`src/rtl/pwm_pkg.sv`:
```
// ---------------------------------------------------------------------------
// pwm_pkg
//  Shared constants for the PWM time base: counting-mode encodings and the
//  default parameter values used by pwm_timebase and pwm_prescaler.
// ---------------------------------------------------------------------------
package pwm_pkg;

   localparam logic [1:0] MODE_UP     = 2'b00;
   localparam logic [1:0] MODE_DOWN   = 2'b01;
   localparam logic [1:0] MODE_CENTER = 2'b10;

   localparam int DEF_WIDTH   = 16;
   localparam int DEF_PRESC_W = 8;
   localparam int DEF_MAX_EXP = 15;

endpackage

```
`src/rtl/pwm_prescaler.sv`:
```
// ---------------------------------------------------------------------------
// pwm_prescaler
//  Power-of-two prescaler. Counts enabled clocks and raises tick once every
//  2^min(prescale, MAX_EXP) clocks.
// Ports
//  clk       in   system clock, rising edge
//  rst_n     in   asynchronous active-low reset
//  en        in   count enable; when low the prescaler is cleared
//  clr       in   synchronous clear (no tick while asserted)
//  prescale  in   exponent e
//  tick      out  combinational step strobe, valid in the current cycle
// ---------------------------------------------------------------------------
module pwm_prescaler
   import pwm_pkg::*;
#(
   parameter int PRESC_W = DEF_PRESC_W,
   parameter int MAX_EXP = DEF_MAX_EXP
) (
   input  logic               clk,
   input  logic               rst_n,
   input  logic               en,
   input  logic               clr,
   input  logic [PRESC_W-1:0] prescale,
   output logic               tick
);

   logic [MAX_EXP-1:0] pc;
   logic [MAX_EXP-1:0] limit;
   int                 e_eff;

   // Terminal count is 2^e-1. Using ">=" rather than "==" means a lowered
   // exponent fires immediately instead of waiting for pc to wrap.
   always_comb begin
      e_eff = MAX_EXP;
      if (int'(prescale) < MAX_EXP) e_eff = int'(prescale);
      limit = MAX_EXP'((64'd1 << e_eff) - 64'd1);
      tick  = en && !clr && (pc >= limit);
   end

   // NOTE: sequential state uses non-blocking assignments so every register
   // samples the pre-edge values of the others.
   always_ff @(posedge clk or negedge rst_n) begin
      if (!rst_n)                 pc <= '0;
      else if (clr || !en || tick) pc <= '0;
      else                         pc <= pc + 1'b1;
   end

endmodule

```
`src/rtl/pwm_timebase.sv`:
```
// ---------------------------------------------------------------------------
// pwm_timebase
//  PWM time base: prescaled period counter with UP, DOWN and CENTER modes,
//  a shadowed period register reloaded at cycle boundaries, and registered
//  one-clock ovf/unf event pulses aligned with the wrapped count.
// Ports
//  clk          in   system clock, rising edge
//  rst_n        in   asynchronous active-low reset
//  en           in   count enable
//  count_reset  in   synchronous counter clear (highest priority)
//  mode         in   00 UP, 01 DOWN, 10 CENTER, 11 treated as UP
//  period       in   terminal value P (counter range 0..P)
//  prescale     in   prescale exponent
//  count_val    out  current count
//  dir          out  1 = counting up, 0 = counting down
//  ovf          out  one-clock top-of-cycle pulse
//  unf          out  one-clock bottom-of-cycle pulse
// ---------------------------------------------------------------------------
module pwm_timebase
   import pwm_pkg::*;
#(
   parameter int WIDTH   = DEF_WIDTH,
   parameter int PRESC_W = DEF_PRESC_W,
   parameter int MAX_EXP = DEF_MAX_EXP
) (
   input  logic               clk,
   input  logic               rst_n,
   input  logic               en,
   input  logic               count_reset,
   input  logic [1:0]         mode,
   input  logic [WIDTH-1:0]   period,
   input  logic [PRESC_W-1:0] prescale,
   output logic [WIDTH-1:0]   count_val,
   output logic               dir,
   output logic               ovf,
   output logic               unf
);

   logic             tick;
   logic [WIDTH-1:0] ps;        // shadow period in use for the current cycle
   logic [WIDTH-1:0] count_n;
   logic [WIDTH-1:0] ps_n;
   logic             dir_n;
   logic             ovf_n;
   logic             unf_n;

   pwm_prescaler #(
      .PRESC_W (PRESC_W),
      .MAX_EXP (MAX_EXP)
   ) u_presc (
      .clk      (clk),
      .rst_n    (rst_n),
      .en       (en),
      .clr      (count_reset),
      .prescale (prescale),
      .tick     (tick)
   );

   // NOTE: every output of this block gets a default first, so no path can
   // leave a value unassigned and infer a latch.
   always_comb begin
      count_n = count_val;
      dir_n   = dir;
      ovf_n   = 1'b0;
      unf_n   = 1'b0;
      ps_n    = ps;

      if (count_reset) begin
         count_n = '0;
         dir_n   = (mode != MODE_DOWN);
         ps_n    = period;
      end else if (!en) begin
         ps_n = period;
      end else if (tick) begin
         case (mode)
            MODE_DOWN: begin
               dir_n = 1'b0;
               if (count_val == '0) begin
                  count_n = ps;
                  unf_n   = 1'b1;
               end else if (count_val > ps) begin
                  // Period shrank below the count: clamp to the new top.
                  count_n = ps;
               end else begin
                  count_n = count_val - 1'b1;
               end
            end
            MODE_CENTER: begin
               if (ps == '0) begin
                  // Degenerate range: Ps-1 would wrap, so pin at zero.
                  count_n = '0;
                  ovf_n   = 1'b1;
               end else if (dir) begin
                  if (count_val >= ps) begin
                     count_n = ps - 1'b1;
                     dir_n   = 1'b0;
                     ovf_n   = 1'b1;
                  end else begin
                     count_n = count_val + 1'b1;
                  end
               end else begin
                  if (count_val == '0) begin
                     count_n = {{(WIDTH-1){1'b0}}, 1'b1};
                     dir_n   = 1'b1;
                     unf_n   = 1'b1;
                  end else begin
                     count_n = count_val - 1'b1;
                  end
               end
            end
            default: begin  // UP and the reserved encoding
               dir_n = 1'b1;
               if (count_val >= ps) begin
                  count_n = '0;
                  ovf_n   = 1'b1;
               end else begin
                  count_n = count_val + 1'b1;
               end
            end
         endcase
         // Period writes only land at a cycle boundary.
         if (ovf_n || unf_n) ps_n = period;
      end
   end

   always_ff @(posedge clk or negedge rst_n) begin
      if (!rst_n) begin
         count_val <= '0;
         dir       <= 1'b1;
         ovf       <= 1'b0;
         unf       <= 1'b0;
         ps        <= '0;
      end else begin
         count_val <= count_n;
         dir       <= dir_n;
         ovf       <= ovf_n;
         unf       <= unf_n;
         ps        <= ps_n;
      end
   end

endmodule

```
`config.mk`:
```
export PLATFORM = ihp-sg13g2
export DESIGN_NAME = pwm_timebase
export DESIGN_NICKNAME = d
export VERILOG_FILES = /design/src/rtl/pwm_pkg.sv /design/src/rtl/pwm_prescaler.sv /design/src/rtl/pwm_timebase.sv
export SDC_FILE = /design/constraint.sdc
export NUM_CORES = 1
export LEC_CHECK = 0
export ABC_CLOCK_PERIOD_IN_PS = 2260
export BUFFER_PORTS_ARGS = -buffer_cell sg13g2_buf_4
export CAP_MARGIN = 5
export CORE_MARGIN = 24
export CORE_UTILIZATION = 40
export DETAILED_ROUTE_END_ITERATION = 10
export SLEW_MARGIN = 20
export SYNTH_ARGS = -nofsm -noshare
export SYNTH_HDL_FRONTEND = slang
export SYNTH_SLANG_ARGS = --single-unit
```
`constraint.sdc`:
```
create_clock -name clk -period 2.26 [get_ports clk]
set_clock_uncertainty 0.05 [all_clocks]
set_input_delay 0.339 -clock clk [delete_from_list [all_inputs] [get_ports clk]]
set_output_delay 0.339 -clock clk [all_outputs]
set_load 0.005 [all_outputs]
```
`ihp-sg13g2_excerpts/config.mk`:
```
# From ihp-sg13g2/config.mk (excerpt)
# A value set with ?= is a default, which the design's own settings replace.
export DONT_USE_CELLS += \
sg13g2_lgcp_1 \
sg13g2_sighold \
sg13g2_slgcp_1 \
sg13g2_dfrbp_2
export IO_PLACER_V ?= Metal2
export IO_PLACER_H ?= Metal3
export MIN_ROUTING_LAYER    ?= Metal2
export MAX_ROUTING_LAYER    ?= Metal5
```
`ihp-sg13g2_excerpts/tech.lef`:
```
# From ihp-sg13g2/lef/sg13g2_tech.lef (excerpt)
LAYER Metal1
  TYPE ROUTING ;
  DIRECTION HORIZONTAL ;
  PITCH 0.42 ;
  WIDTH 0.16 ;
END Metal1
LAYER Metal2
  TYPE ROUTING ;
  DIRECTION VERTICAL ;
  PITCH 0.48 ;
  WIDTH 0.20 ;
END Metal2
LAYER Metal3
  TYPE ROUTING ;
  DIRECTION HORIZONTAL ;
  PITCH 0.42 ;
  WIDTH 0.20 ;
END Metal3
LAYER Metal4
  TYPE ROUTING ;
  DIRECTION VERTICAL ;
  PITCH 0.48 ;
  WIDTH 0.20 ;
END Metal4
LAYER Metal5
  TYPE ROUTING ;
  DIRECTION HORIZONTAL ;
  PITCH 0.42 ;
  WIDTH 0.20 ;
END Metal5
# From ihp-sg13g2/lef/sg13g2_stdcell.lef (excerpt)
SITE CoreSite
  CLASS CORE ;
  SIZE 0.48 BY 3.78 ;
END CoreSite
```
`ihp-sg13g2_excerpts/setRC.tcl`:
```
# From ihp-sg13g2/setRC.tcl (excerpt)
# kohm/um and pF/um, for estimates until the routed wires are extracted.
set_layer_rc -layer Metal2 -resistance 2.53519E-03 -capacitance 1.69121E-04
set_layer_rc -layer Metal3 -resistance 1.54329E-03 -capacitance 1.82832E-04
set_layer_rc -layer Metal4 -resistance 6.31424E-04 -capacitance 1.66454E-04
set_layer_rc -layer Metal5 -resistance 6.84051E-04 -capacitance 8.57431E-05
set_wire_rc -signal -resistance 2.07259E-03 -capacitance 1.73072E-04
set_wire_rc -clock -resistance 2.48603E-03 -capacitance 1.44812E-04
```
`ihp-sg13g2_excerpts/cells.lib`:
```
/* An excerpt, not the whole library; the values are those that the flow read. Cells: for some kinds
   of gate, the type with the most total area after synthesis (run 1). Some cells of the worst setup
   path after layout (run 1) are included. Delay tables are given for some arcs of that path.
   Everything else is left out. */
/* ihp-sg13g2/lib/sg13g2_stdcell_typ_1p20V_25C.lib */
library (sg13g2_stdcell_typ_1p20V_25C) {
  delay_model : table_lookup;
  capacitive_load_unit (1,pf);
  leakage_power_unit : "1pW";
  time_unit : "1ns";
  voltage_unit : "1V";
  input_threshold_pct_fall : 50;
  input_threshold_pct_rise : 50;
  nom_temperature : 25;
  nom_voltage : 1.2;
  output_threshold_pct_fall : 50;
  output_threshold_pct_rise : 50;
  slew_lower_threshold_pct_fall : 20;
  slew_lower_threshold_pct_rise : 20;
  slew_upper_threshold_pct_fall : 80;
  slew_upper_threshold_pct_rise : 80;
  operating_conditions (sg13g2_stdcell_typ_1p20V_25C) {
    process : 1;
    temperature : 25;
    voltage : 1.2;
  }
  lu_table_template (TIMING_DELAY_7x7ds1) {
    variable_1 : input_net_transition;
    variable_2 : total_output_net_capacitance;
  }
  cell (sg13g2_a21oi_1) {
    area : 9.072;
    pin (Y) {
      direction : "output";
      function : "!((A1*A2)+B1)";
      timing () {
        related_pin : "A2";
        timing_sense : negative_unate;
        timing_type : combinational;
        cell_fall (TIMING_DELAY_7x7ds1) {
          index_1 ("0.0186, 0.0966, 0.174, 0.3294, 0.6408, 1.263, 2.5074");
          index_2 ("0.001, 0.0234, 0.039, 0.0648, 0.108, 0.18, 0.3");
          values ( \
            "0.0437264, 0.138243, 0.202253, 0.307777, 0.484323, 0.777835, 1.26719", \
            "0.0725252, 0.175583, 0.240124, 0.345771, 0.522307, 0.816419, 1.30523", \
            "0.0914559, 0.207923, 0.275062, 0.381905, 0.558629, 0.85247, 1.34211", \
            "0.117786, 0.261257, 0.336195, 0.449849, 0.629933, 0.924408, 1.41415", \
            "0.153592, 0.344823, 0.436272, 0.566693, 0.762833, 1.06775, 1.55973", \
            "0.200996, 0.46861, 0.587389, 0.752247, 0.983912, 1.32493, 1.84301", \
            "0.265774, 0.637842, 0.805929, 1.027, 1.32473, 1.73945, 2.33171" \
          );
        }
      }
    }
    pin (A1) {
      direction : "input";
      capacitance : 0.00301392;
      rise_capacitance : 0.00298592;
      fall_capacitance : 0.00304192;
    }
    pin (A2) {
      direction : "input";
      capacitance : 0.00304949;
      rise_capacitance : 0.00309582;
      fall_capacitance : 0.00300316;
    }
    pin (B1) {
      direction : "input";
      capacitance : 0.00287829;
      rise_capacitance : 0.0029488;
      fall_capacitance : 0.00280779;
    }
  }
  cell (sg13g2_buf_1) {
    area : 7.2576;
    pin (X) {
      direction : "output";
      function : "A";
      timing () {
        related_pin : "A";
        timing_sense : positive_unate;
        timing_type : combinational;
        cell_fall (TIMING_DELAY_7x7ds1) {
          index_1 ("0.0186, 0.0966, 0.174, 0.3294, 0.6408, 1.263, 2.5074");
          index_2 ("0.001, 0.0234, 0.039, 0.0648, 0.108, 0.18, 0.3");
          values ( \
            "0.0526983, 0.107891, 0.142774, 0.200168, 0.296146, 0.455843, 0.722237", \
            "0.0854813, 0.142136, 0.177085, 0.234525, 0.330515, 0.491617, 0.756459", \
            "0.105421, 0.163464, 0.198522, 0.256115, 0.352066, 0.511884, 0.778005", \
            "0.132725, 0.194589, 0.229552, 0.287209, 0.383192, 0.54323, 0.809102", \
            "0.16867, 0.237272, 0.27227, 0.32979, 0.425438, 0.585066, 0.851331", \
            "0.212305, 0.292907, 0.329177, 0.387075, 0.482603, 0.641712, 0.908017", \
            "0.262584, 0.362418, 0.402889, 0.463657, 0.559591, 0.719389, 0.985341" \
          );
        }
      }
    }
    pin (A) {
      direction : "input";
      capacitance : 0.00226339;
      rise_capacitance : 0.00229273;
      fall_capacitance : 0.00223405;
    }
  }
  cell (sg13g2_dfrbpq_1) {
    area : 48.9888;
    cell_leakage_power : 510.516;
    pin (Q) {
      direction : "output";
      function : "IQ";
    }
    pin (CLK) {
      direction : "input";
      capacitance : 0.00276968;
      rise_capacitance : 0.00296935;
      fall_capacitance : 0.00253673;
    }
    pin (D) {
      direction : "input";
      capacitance : 0.00141962;
      rise_capacitance : 0.00140953;
      fall_capacitance : 0.00142972;
    }
    pin (RESET_B) {
      direction : "input";
      capacitance : 0.00508666;
      rise_capacitance : 0.00509659;
      fall_capacitance : 0.00507838;
    }
    ff (IQ,IQN) {
      clear : "RESET_B'";
      clocked_on : "CLK";
      next_state : "D";
    }
  }
  cell (sg13g2_nor2_1) {
    area : 7.2576;
    cell_leakage_power : 82.9235;
    pin (Y) {
      direction : "output";
      function : "!(A+B)";
    }
    pin (A) {
      direction : "input";
      capacitance : 0.00304068;
      rise_capacitance : 0.00301218;
      fall_capacitance : 0.00306918;
    }
    pin (B) {
      direction : "input";
      capacitance : 0.00291906;
      rise_capacitance : 0.00299277;
      fall_capacitance : 0.00284534;
    }
  }
  cell (sg13g2_o21ai_1) {
    area : 9.072;
    cell_leakage_power : 126.64;
    pin (Y) {
      direction : "output";
      function : "!((A1+A2)*B1)";
    }
    pin (A1) {
      direction : "input";
      capacitance : 0.00337155;
      rise_capacitance : 0.00346418;
      fall_capacitance : 0.00327892;
    }
    pin (A2) {
      direction : "input";
      capacitance : 0.0033406;
      rise_capacitance : 0.00352754;
      fall_capacitance : 0.00315366;
    }
    pin (B1) {
      direction : "input";
      capacitance : 0.00320963;
      rise_capacitance : 0.00329962;
      fall_capacitance : 0.00311964;
    }
  }
  cell (sg13g2_xnor2_1) {
    area : 14.5152;
    cell_leakage_power : 194.767;
    pin (Y) {
      direction : "output";
      function : "!(A^B)";
    }
    pin (A) {
      direction : "input";
      capacitance : 0.00562179;
      rise_capacitance : 0.00565498;
      fall_capacitance : 0.0055886;
    }
    pin (B) {
      direction : "input";
      capacitance : 0.00508831;
      rise_capacitance : 0.00510961;
      fall_capacitance : 0.00506701;
    }
  }
}
```
Word-level counts from Yosys, hierarchy flattened

Cells that the tools add are included.
Widths: inputs -> output; s select.

Output and inout port bits: 19
Input bits: 30
Register bits: 50
Logic and storage cells: 80

Muxes and demuxes: 44
Add/subtract/negate cells: 5
Eq/ne operators: 6
Shift-type cells: 1
Reduce and logical (&&, ||, !) cells: 14
Order comparisons: 4

Operator list:

| cell                  | count |
|---|---|
| $mux 16               | 14 |
| $logic_not 16->1      | 2 |
| $pmux 16 s2           | 1 |
| $sub 16x1->16 const B | 2 |
| $mux 1                | 24 |
| $add 16x1->16 const B | 1 |
| $ge 16x16->1          | 1 |
| $gt 16x16->1          | 1 |
| $add 15x1->15 const B | 1 |
| $ge 15x15->1          | 1 |
| $mux 15               | 1 |
| $shl 1x8->15 const A  | 1 |
| $sub 15x1->15 const B | 1 |
| $lt 8x4->1 const B    | 1 |
| $mux 8                | 1 |
| $ne 3x1->1 const B    | 2 |
| $pmux 1 s2            | 3 |
| $reduce_and 2->1      | 2 |
| $reduce_bool 2->1     | 2 |
| $logic_or 1x1->1      | 3 |
| $ne 3x3->1 const B    | 1 |
| $reduce_and 3->1      | 1 |
| $eq 2x1->1 const B    | 1 |
| $eq 2x2->1 const B    | 1 |
| 3 further kinds       | 5 |

Longest topological paths before layout

Gate-level depths: netlist (run 1).

Depth in word-level cells: 14
Depth in mapped cells: 15
Mapped depth without buffers: 9

Cells and area by module

Synthesis (run 1) repeated with hierarchy kept, for this count alone.

Cell total of the unflattened synthesis: 572
Area total of the unflattened synthesis: 8,013.7 um^2

Modules (own cells, without submodules):

| module        | instances | cells each | area an instance (um^2) | sequential area each (um^2) |
|---|---|---|---|---|
| pwm_timebase  | 1         | 443        | 6,106.9                 | 1,714.6 |
| pwm_prescaler | 1         | 129        | 1,906.9                 | 734.8 |

Worst setup path before layout (run 1)

Ideal clock, no wire load.

Path type: register to register
From: reg count_val[14]
To: reg ps[6]
Buffers on the path: 4
Stages on the path, launching flop included: 14
Data required time: 2.091 ns
Clock period less this slack: 1.861 ns
Setup time: 0.119 ns
Setup slack: 0.399 ns
Arrival: 1.692 ns
Cells stage by stage: dfrbpq_1 -> buf_16 -> xnor2_1 -> nand4_1 -> or2_1 -> nor4_2 -> nor3_2 -> buf_8 -> o21ai_1 -> mux2_1 -> a21oi_2 -> buf_8 -> buf_16 -> mux2_1

Word-level cells in the longest chain between the ends: 11
Elaborated cells on any way between the ends: 19
Classes of those cells: order compare (1); eq/ne (1); mux (14); reduce/logical (3)

RTL lines:

| element                                                 | RTL line            | RTL |
|---|---|---|
| from (decl)                                             | pwm_timebase.sv:33  | `output logic [WIDTH-1:0] count_val,` |
| from (signal assigned)                                  | pwm_timebase.sv:134 | `count_val <= count_n;` |
| $ge 16x16->1 / $logic_not 16->1 (equally long branches) | --                  |  |
| $mux 1, on equally long branches                        | --                  |  |
| $mux 1                                                  | pwm_timebase.sv:93  | `end else if (dir) begin` |
| $mux 1                                                  | pwm_timebase.sv:89  | `if (ps == '0) begin` |
| $pmux 1 s2                                              | pwm_timebase.sv:75  | `case (mode)` |
| $mux 1                                                  | pwm_timebase.sv:74  | `end else if (tick) begin` |
| $mux 1                                                  | pwm_timebase.sv:72  | `end else if (!en) begin` |
| $mux 1                                                  | pwm_timebase.sv:68  | `if (count_reset) begin` |
| $logic_or 1x1->1 *                                      | pwm_timebase.sv:122 | `if (ovf_n \|\| unf_n) ps_n = period;` |
| $ne 3x1->1 (no source line) *                           | --                  |  |
| $reduce_and 2->1 (no source line) *                     | --                  |  |
| to (signal assigned)                                    | pwm_timebase.sv:138 | `ps <= ps_n;` |
| to (decl)                                               | pwm_timebase.sv:40  | `logic [WIDTH-1:0] ps;` |

Every way passes the cells marked *; elsewhere a longest branch is shown, timed or not. The select of a mux whose other input is x is not followed.
A chain may end at the register's enable or synchronous reset.

Final worst setup path (run 1)

From: reg ps[9]
To: reg count_val[6]

Word-level cells in the longest chain between the ends: 8
Elaborated cells on any way between the ends: 13
Classes of those cells: order compare (2); mux (10); reduce/logical (1)

RTL lines:

| element       | RTL line                                | RTL |
|---|---|---|
| $ge 16x16->1  | pwm_timebase.sv:94, pwm_timebase.sv:113 |  |
| $mux 16       | pwm_timebase.sv:94                      | `if (count_val >= ps) begin` |
| $mux 16       | pwm_timebase.sv:93                      |  |
| $mux 16       | pwm_timebase.sv:89                      |  |
| $pmux 16 s2 * | pwm_timebase.sv:75                      |  |
| $mux 16 *     | pwm_timebase.sv:74                      |  |
| $mux 16 *     | pwm_timebase.sv:72                      |  |
| $mux 16 *     | pwm_timebase.sv:68                      |  |

Marked as above.

Use of the excerpt's cells after synthesis (run 1)

Instances and area:

| cell type                     | count | area of all instances (um^2) |
|---|---|---|
| dfrbpq_1                      | 50    | 2,449.4 |
| xnor2_1                       | 36    | 522.5 |
| o21ai_1                       | 40    | 362.9 |
| nor2_1                        | 49    | 355.6 |
| a21oi_1                       | 33    | 299.4 |
| buf_1                         | 19    | 137.9 |
| types not in the excerpt (29) | 330   | 3,797.0 |
| all cells                     | 557   | 7,924.8 |

Worst setup path after layout (run 1), arc by arc

With extracted wires. A load is pins plus wire; the timer also models wire resistance, so a delay can differ from the table's value at that load.

Path type: register to register
Clock arrival at the launching flip-flop: 0.1776 ns

Arcs:

| cell type | pins     | edge in and out | input wire delay (ns) | slew at the input (ns) | fanout | load capacitance (pF) | cell delay (ns) | output arrival (ns) |
|---|---|---|---|---|---|---|---|---|
| dfrbpq_1  | CLK to Q | rise to fall    | 0.0000                | 0.0319                 | 2      | 0.0088                | 0.1799          | 0.3575 |
| buf_1     | A to X   | fall to fall    | 0.0000                | 0.0359                 | 7      | 0.0386                | 0.1491          | 0.5067 |
| or4_1     | A to X   | fall to fall    | 0.0003                | 0.1246                 | 4      | 0.0202                | 0.2939          | 0.8009 |
| or4_1     | D to X   | fall to fall    | 0.0004                | 0.1011                 | 2      | 0.0168                | 0.2291          | 1.0303 |
| nor2_2    | B to Y   | fall to rise    | 0.0004                | 0.0878                 | 5      | 0.0208                | 0.1201          | 1.1508 |
| nor3_1    | B to Y   | rise to fall    | 0.0002                | 0.1218                 | 2      | 0.0100                | 0.0904          | 1.2413 |
| a22oi_1   | A1 to Y  | fall to rise    | 0.0001                | 0.0635                 | 3      | 0.0188                | 0.1772          | 1.4186 |
| nand2_2   | A to Y   | rise to fall    | 0.0003                | 0.1913                 | 6      | 0.0321                | 0.1637          | 1.5826 |
| buf_4     | A to X   | fall to fall    | 0.0003                | 0.1359                 | 8      | 0.0392                | 0.1394          | 1.7223 |
| a221oi_1  | A2 to Y  | fall to rise    | 0.0009                | 0.0465                 | 1      | 0.0060                | 0.1741          | 1.8973 |
| a21oi_1   | A2 to Y  | rise to fall    | 0.0001                | 0.1413                 | 1      | 0.0041                | 0.0989          | 1.9963 |
| a21o_1    | B1 to X  | fall to fall    | 0.0000                | 0.0570                 | 1      | 0.0044                | 0.1159          | 2.1122 |

Arrival: 2.1123 ns
Data required time: 2.2771 ns
Setup slack: 0.1649 ns

==> out/results.ini, run 1 <==
[outcome]
outcome = finished, final reports clean

[pwr]
p_sw_uw = 367
seq_power_share_pct = 62.7
p_sw_share_pct = 18.5
combPwrFrac_pct = 10.0
p_leak_nw = 695
clkPwrFrac_pct = 27.3
ir_drop_mv = 3.38
pwr_density_cell_nw_per_um2 = 229
internal-power_mw = 1.61

[final_layout]
diodes = 0
synthToLayoutAreaGrowth_pct = 9.07
multi_input_area_sq_um = 4520
layout_commonest_cell = buf_1
final_cell_mix = buf_1, buf_4, dfrbpq_1, nor2_1, o21ai_1
seqCellArea_sq_um = 2450
drive_gt1_share_pct = 12.8
final_nets = 658
fill_cells = 1201

[synthesis]
netlist.area_leader.share_pct = 30.9
post_synth_num_cell_types = 35
yosysTopAreaCell = dfrbpq_1
syn_inst = 557
ys_ff_latch = 50
synth_area_sq_um = 7930
synthTopCellsByArea = dfrbpq_1, xnor2_1, o21ai_1
syn_avg_cell_area_sq_um = 14.2
yosys_most_used_dff = dfrbpq_1
synth_warnings = 1
synth_fp_nets = 587
synth-seq-area-share_pct = 30.9

[critical_path]
arrival_ns = 2.11
crit_chain = buf_1 > or4_1 > or4_1 > nor2_2 > nor3_1 > a22oi_1 > nand2_2 > buf_4 > a221oi_1 > a21oi_1 > a21o_1
cp.required_ns = 2.28
cp_max_fo = 8
cp_common_cell = or4_1
slowest_delay_ns = 0.29
startpoint_type = flip-flop
crit_slowest_cell = or4_1
crit_type = reg2reg
end_kind = flip-flop

[place]
port_buffers = 48
dpl.hpwl_um = 14500
gp_congestion = 0.501

[sta]
fmax_ghz = 0.477
drv_fanout = 0
finalSetupViolCount = 0
period_needed_ns = 2.10
relSlewSlack_pct = 83.9
hold_ws_ns = 0.283
worstMarginPinSlew_ns = 0.403
rsz0062_at_grt = no
finalHoldViolCount = 0
period_share_pct = 92.7
tns_ns = 0
slew_violations = 0

[cts]
cts_sinks = 50
cts_buffers = 9
ctsRootBufferMaster = buf_8
cts_max_path_buffers = 2
clk_pin_slew_worst_paths_ns = 0.04
tritoncts = built
ctsHtreeMaxLevel = 3
insertion_delay_ns = 0.18

[global_routing]
antenna_found_initial = 0
grt_pass1_vias = 4133
overflow = 0
grt_usage_pct = 6.63
grt_max_degree = 9
grt_pass1_wl_um = 27700

[drt]
final_antenna_net_count = 0
dr_wl_metal3_um = 7950
dr.max_layer_used = Metal5
dr_wl_metal4_um = 915
viasPerCell = 6.76
drt_iter0_markers = 259
vias = 4273
metal2_length_um = 8950
avgRoutedWirePerCell_um = 28.2
dr.pass1.iters = 5
drc = 0
wl_um = 17800

[run]
maxCapViolCount = 0

[floorplanning]
dieArea_sq_um = 35600
initial_utilization_pct = 41.4
core-area_sq_um = 19100
num_rows = 36
io_pins = 49
die_h_um = 189
nWellTaps = 0
dieWidth_um = 189

[worst_hold_path]
hold_path_class = reg2reg

## critical path, delay by kind of cell (launching register included)
family | cells | cell delay [ns]
buf+inv | 2 | 0.29
simple gates | 5 | 0.89
flops | 1 | 0.18
compound gates | 4 | 0.57
## cell usage after synthesis (9+ instances only)
library cell	count
dfrbpq_1	50
nor2_1	49
o21ai_1	40
xnor2_1	36
a21oi_1	33
inv_1	26
nand2_1	25
nand2b_1	25
nand3_1	25
a21o_1	24
nor3_1	23
buf_1	19
buf_2	19
mux2_1	19
a221oi_1	16
a22oi_1	13
buf_4	12
nor4_1	12
buf_8	10
and2_1	9
nand4_1	9
nor2b_1	9
## area by class of cell
class	instances	area share, %
multi-input cells	419	52.3
flip-flops and latches	50	28.3
repair buffers	122	14.9
clock buffers	9	2.46
inverters	26	1.64
clock inverters	6	0.378
## registers in the layout, indices dropped and copies added, names as in the netlist
signal / count
count_val: 16
ps: 16
u_presc.pc: 15
dir: 1
ovf: 1
unf: 1
## through the flow
| stage | setup slack, ns | total power [mW] | instances | util [%] | cell area [sq um] |
|---|---|---|---|---|---|
| floorplan | 0.399 | 1.39 | 557 | - | 7930 |
| global placement | 0.148 | 1.45 | 614 | 43.8 | 8380 |
| detailed placement | 0.115 | 1.45 | 614 | 43.8 | 8380 |
| CTS | 0.143 | 1.99 | 629 | 45.0 | 8620 |
| global route | 0.00650 | 2.05 | 632 | 45.2 | 8640 |
| finish | 0.165 | 1.98 | 632 | 45.2 | 8640 |
## timing repair
| action | CTS | global route |
|---|---|---|
| setup buffers | 0 | 3 |
| hold buffers | 0 | 0 |
| endpoints found under the setup margin | 0 | 5 |
| resized for setup | 0 | 0 |
## cell families (layout without fill, tap and decap cells)
kind of cell	after synthesis	after routing	synth area share, %
XOR/XNOR	43	43	7.88
multiplexers	19	19	4.35
flip-flops	50	50	30.9
AO/OA/AOI/OAI	128	128	17.3
buffers and inverters	88	163	12.0
AND/OR/NAND/NOR	229	229	27.6
## final timing paths
path,to,startpoint,cells after the start,slack (ns)
worst max register to register,count_val[6],ps[9],11,0.16
worst min-delay path,u_presc.pc[0],u_presc.pc[0],1,0.28
max in group asynchronous,u_presc.pc[3],rst_n,3,1.31
worst max-delay path,count_val[6],ps[9],11,0.16
worst min register to register,u_presc.pc[0],u_presc.pc[0],1,0.28
min in group asynchronous,ps[4],rst_n,1,0.29
## layer usage
layer   GRT usage (%)  up-vias
Metal3           10.4      168
Metal5              0        -
Metal2           16.7     1974
Metal1              -     2128
Metal4         0.0619        3
## power by group through the flow
stage | Clock (mW) | Combinational (mW) | Sequential (mW)
after CTS | 0.555 | 0.198 | 1.24
final | 0.541 | 0.199 | 1.24
after floorplan | 0 | 0.150 | 1.24
after global placement | 0 | 0.193 | 1.25
after global routing | 0.588 | 0.217 | 1.24
after detailed placement | 0 | 0.197 | 1.25
Note: power is estimated with default switching activity, not from simulation.
==> run 2, diff against run 1 <==
- CORE_UTILIZATION: 40 -> 55
- PLACE_DENSITY: default -> 0.76
==> out/results.ini, run 2 (synthesized netlist as in run 1, its figures left out) <==
[critical_path]
startpoint_type = flip-flop
arrival_ns = 2.22  ; +0.11 ns
cp.required_ns = 2.34  ; +0.06 ns
cp_max_fo = 8  ; unchanged
r2r_cells = 11  ; unchanged
end_kind = flip-flop
crit_type = reg2reg

[worst_hold_path]
hold_path_class = in2reg
holdPathStages = 2  ; +1

[floorplanning]
nWellTaps = 0  ; unchanged
dieWidth_um = 168  ; -11%
io_pins = 49  ; unchanged
num_rows = 31  ; -14%
die_h_um = 168  ; -11%
initial_utilization_pct = 56.4  ; +15 points
core-area_sq_um = 14100  ; -27%
dieArea_sq_um = 28200  ; -21%

[final_layout]
synthToLayoutAreaGrowth_pct = 6.66
layout_commonest_cell = buf_4
fill_cells = 753  ; -37%
final_cell_mix = buf_4, dfrbpq_1, nor2_1, buf_1, o21ai_1
final_nets = 642  ; -2.4%
drive_gt1_share_pct = 13.5  ; +0.66 points
top_regs = count_val (16), ps (16), u_presc.pc (15)
diodes = 0  ; unchanged

[pwr]
p_leak_nw = 398  ; -43%
pwr_density_cell_nw_per_um2 = 214  ; -6.8%
ir_drop_mv = 3.26  ; -3.6%

[drt]
wl_um = 16900  ; -5.0%
final_antenna_net_count = 0  ; unchanged
drc = 0  ; unchanged
vias = 4229  ; -1.0%
drt_iter0_markers = 375  ; +45%
viasPerCell = 6.87  ; +1.5%
avgRoutedWirePerCell_um = 27.5  ; -2.5%
dr.pass1.iters = 5  ; unchanged

[run]
maxCapViolCount = 0  ; unchanged

[cts]
cts_max_path_buffers = 2  ; unchanged
tritoncts = built
insertion_delay_ns = 0.25  ; +0.07 ns
cts_buffers = 9  ; unchanged
ctsHtreeMaxLevel = 3  ; unchanged
ctsRootBufferMaster = buf_4
clk_pin_slew_worst_paths_ns = 0.07  ; +0.03 ns
hold_buffers = 0  ; unchanged
cts_sinks = 50  ; unchanged

[sta]
tns_ns = 0  ; unchanged
rsz0062_at_grt = no
worstMarginPinSlew_ns = 0.446  ; +0.0424 ns
setup_ws_ns = 0.119  ; -0.0455 ns
fmax_ghz = 0.467  ; -2.1%
period_share_pct = 94.7  ; +2.0 points
period_needed_ns = 2.14  ; +0.0455 ns
finalHoldViolCount = 0  ; unchanged
relSlewSlack_pct = 82.2  ; -1.7 points
finalSetupViolCount = 0  ; unchanged
slew_violations = 0  ; unchanged
drv_fanout = 0  ; unchanged

[global_routing]
overflow = 0  ; unchanged
grt_usage_pct = 8.18  ; +1.6 points
grt_max_degree = 9  ; unchanged
grt_pass1_vias = 4186  ; +1.3%
antenna_found_initial = 0  ; unchanged
grt_pass1_wl_um = 27200  ; -1.6%

[place]
port_buffers = 48  ; unchanged
dpl.hpwl_um = 13400  ; -7.6%
gp_congestion = 0.578  ; +15%
pre_cts_ws_ns = 0.0994  ; -0.0154 ns

[outcome]
outcome = finished, final reports clean

[run 2: cell count changes in the layout (fill, tap and decap cells not counted), sizes merged]
cell / delta
buf: -16
[run 2: layout make-up]
cell class,count,area (sq um),area share [%]
repair buffers,106,1160,13.8
inverters,26,142,1.67
multi-input cells,419,4530,53.6
clock buffers,9,131,1.55
clock inverters,6,32.7,0.386
flip-flops and latches,50,2450,29.0
[run 2: critical path: stages (launching register included)]
cell      delay [ns]
dfrbpq_1        0.30
xnor2_1         0.14
nand4_1         0.25
or2_1           0.20
nor4_2          0.14
buf_2           0.14
or4_1           0.15
nand2_2         0.12
buf_2           0.15
a221oi_1        0.18
a21oi_1         0.11
a21o_1          0.11
[run 2: timing repair]
| action | 4_1_cts | 5_1_grt |
|---|---|---|
| setup buffers | 0 | 3 |
| hold endpoints to repair | 0 | 0 |
| resized for setup | 0 | 3 |
| setup endpoints to repair | 0 | 10 |
[run 2: metrics by stage]
stage	power (mW)	cell area, sq um	hold slack (ns)	std cells	utilization, %
4_1_cts	1.81	8400	0.214	613	59.7
6_report	1.81	8450	0.221	616	60.1
3_5_place_dp	1.44	8240	0.283	598	58.6
2_1_floorplan	1.39	7930	0.263	557	-
3_3_place_gp	1.44	8240	0.269	598	58.6
5_1_grt	1.87	8450	0.194	616	60.1
[run 2: worst paths after layout]
kind                       slack, ns     startpoint             to
min in group asynchronous       0.25          rst_n         ps[13]
max reg2reg                     0.12  count_val[13]   count_val[5]
min                             0.22      period[6]          ps[6]
max                             0.12  count_val[13]   count_val[5]
max in group asynchronous       1.38          rst_n  u_presc.pc[0]
min reg2reg                     0.29  u_presc.pc[0]  u_presc.pc[0]
[run 2: routing by layer]
| metal | up-vias | GRT usage, % | wire (um) |
|---|---|---|---|
| Metal1 | 2090 | - | - |
| Metal2 | 1946 | 20.2 | 8400 |
| Metal3 | 189 | 12.9 | 7580 |
| Metal4 | 4 | 0.476 | 959 |
| Metal5 | - | 0 | 5 |
[run 2: power by group]
| group | switching (mW) | internal (mW) |
|---|---|---|
| clock network | 0.222 | 0.155 |
| registers | 0.0274 | 1.21 |
| logic | 0.0990 | 0.0910 |
| total | 0.348 | 1.46 |
==> run 3, diff against run 2 <==
- ABC_CLOCK_PERIOD_IN_PS: 2260 -> 2700
- PLACE_DENSITY: 0.76 -> 0.86
- clock period: 2.26 -> 2.7 ns (I/O delays scaled with it)
==> out/results.ini, run 3 (synthesized netlist as in run 1, its figures left out) <==
[global_routing]
grt_max_degree = 9  ; unchanged
grt_pass1_wl_um = 26300  ; -3.4%
antenna_found_initial = 0  ; unchanged
grt_pass1_vias = 4111  ; -1.8%
grt_usage_pct = 7.91  ; -0.27 points
overflow = 0  ; unchanged

[sta]
period_share_pct = 86.5  ; -8.2 points
period_needed_ns = 2.33  ; +0.194 ns
fmax_ghz = 0.428  ; -8.3%
finalHoldViolCount = 0  ; unchanged
tns_ns = 0  ; unchanged
relSlewSlack_pct = 83.5  ; +1.3 points
rsz0062_at_grt = no
finalSetupViolCount = 0  ; unchanged
slew_violations = 0  ; unchanged
worstMarginPinSlew_ns = 0.414  ; -0.0314 ns
drv_fanout = 0  ; unchanged

[cts]
tritoncts = built
ctsResizeCount = 0  ; unchanged
cts_sinks = 50  ; unchanged
insertion_delay_ns = 0.24  ; about the same
ctsRootBufferMaster = buf_4
cts_max_path_buffers = 2  ; unchanged
ctsHtreeMaxLevel = 3  ; unchanged
hold_buffers = 0  ; unchanged
cts_setup_buffers = 0  ; unchanged
clk_pin_slew_worst_paths_ns = 0.05  ; -0.02 ns
cts_buffers = 9  ; unchanged

[final_layout]
layout_commonest_cell = buf_4
diodes = 0  ; unchanged
final_nets = 625  ; -2.6%
seqCellArea_sq_um = 2450  ; unchanged
final_cell_mix = buf_4, dfrbpq_1, nor2_1, buf_1, o21ai_1
fill_cells = 785  ; +4.2%
synthToLayoutAreaGrowth_pct = 4.37
drive_gt1_share_pct = 11.7  ; -1.8 points
multi_input_area_sq_um = 4520  ; -0.24%
top_regs = count_val (16), ps (16), u_presc.pc (15)

[floorplanning]
dieWidth_um = 168  ; unchanged
dieArea_sq_um = 28200  ; unchanged
io_pins = 49  ; unchanged
die_h_um = 168  ; unchanged
num_rows = 31  ; unchanged
initial_utilization_pct = 56.4  ; unchanged
nWellTaps = 0  ; unchanged
core-area_sq_um = 14100  ; unchanged

[critical_path]
startpoint_type = flip-flop
cp_max_fo = 8  ; unchanged
end_kind = flip-flop
cp.required_ns = 2.77  ; +0.43 ns
crit_type = reg2reg
arrival_ns = 2.41  ; +0.19 ns

[run]
maxCapViolCount = 0  ; unchanged

[pwr]
ir_drop_mv = 1.95  ; -40%
p_leak_nw = 399  ; +0.29%
pwr_density_cell_nw_per_um2 = 180  ; -16%
finalPower_mw = 1.49  ; -18%

[outcome]
outcome = finished, final reports clean

[place]
gp_congestion = 0.582  ; +0.80%
dpl.hpwl_um = 13200  ; -2.0%
port_buffers = 48  ; unchanged

[drt]
final_antenna_net_count = 0  ; unchanged
viasPerCell = 7.04  ; +2.5%
dr.pass1.iters = 4  ; -1
drt_iter0_markers = 257  ; -31%
avgRoutedWirePerCell_um = 27.4  ; -0.46%
drc = 0  ; unchanged
vias = 4216  ; -0.31%
wl_um = 16400  ; -3.2%

[worst_hold_path]
hold_path_class = reg2reg

-- run 3: cell types whose count changed in the layout (fill, tap and decap cells not counted), sizes merged --
cell and delta:
buf -17
-- run 3: metrics by stage --
stage / cell area, sq um / hold slack, ns / cells / worst slack, ns / utilization, %
2_1_floorplan: 7930 / 0.263 / 557 / 0.820 / -
3_5_place_dp: 8110 / 0.281 / 584 / 0.449 / 57.7
6_report: 8270 / 0.293 / 599 / 0.365 / 58.8
4_1_cts: 8270 / 0.286 / 599 / 0.443 / 58.8
3_3_place_gp: 8110 / 0.268 / 584 / 0.497 / 57.7
5_1_grt: 8270 / 0.268 / 599 / 0.148 / 58.8
-- run 3: cell type report --
| class | count | area share [%] |
|---|---|---|
| clock inverters | 6 | 0.395 |
| flip-flops and latches | 50 | 29.6 |
| repair buffers | 89 | 12.0 |
| inverters | 26 | 1.71 |
| multi-input cells | 419 | 54.7 |
| clock buffers | 9 | 1.58 |
-- run 3: path summary, 6_finish.rpt --
path,from,endpoint,slack (ns),depth (start not counted)
worst max-delay path,count_val[2],count_val[6],0.37,11
worst min-delay path,u_presc.pc[0],u_presc.pc[0],0.29,1
worst max register to register,count_val[2],count_val[6],0.37,11
worst min register to register,u_presc.pc[0],u_presc.pc[0],0.29,1
max in group asynchronous,rst_n,u_presc.pc[12],1.56,4
min in group asynchronous,rst_n,ps[7],0.30,1
-- run 3: report_power, final --
group / total [mW] / internal, mW / switching, mW
combinational: 0.151 / 0.0736 / 0.0778
clock: 0.297 / 0.130 / 0.167
sequential: 1.04 / 1.02 / 0.0263
-- run 3: routing by layer --
layer / part of all wire [%] / routed length (um) / GRT usage (%)
Metal5: 0.22 / 36 / 0
Metal4: 6.8 / 1120 / 0.555
Metal3: 43 / 7110 / 12.2
Metal2: 50 / 8140 / 19.8
-- run 3: critical path: stages, from the launching register on --
cell and delay [ns]:
dfrbpq_1 0.21, buf_1 0.19, xnor2_1 0.13, nand4_1 0.20, nor4_1 0.38, a22oi_1 0.23
nand2_2 0.10, buf_1 0.17, buf_1 0.17, nand2_2 0.14, o21ai_1 0.12, a21o_1 0.13
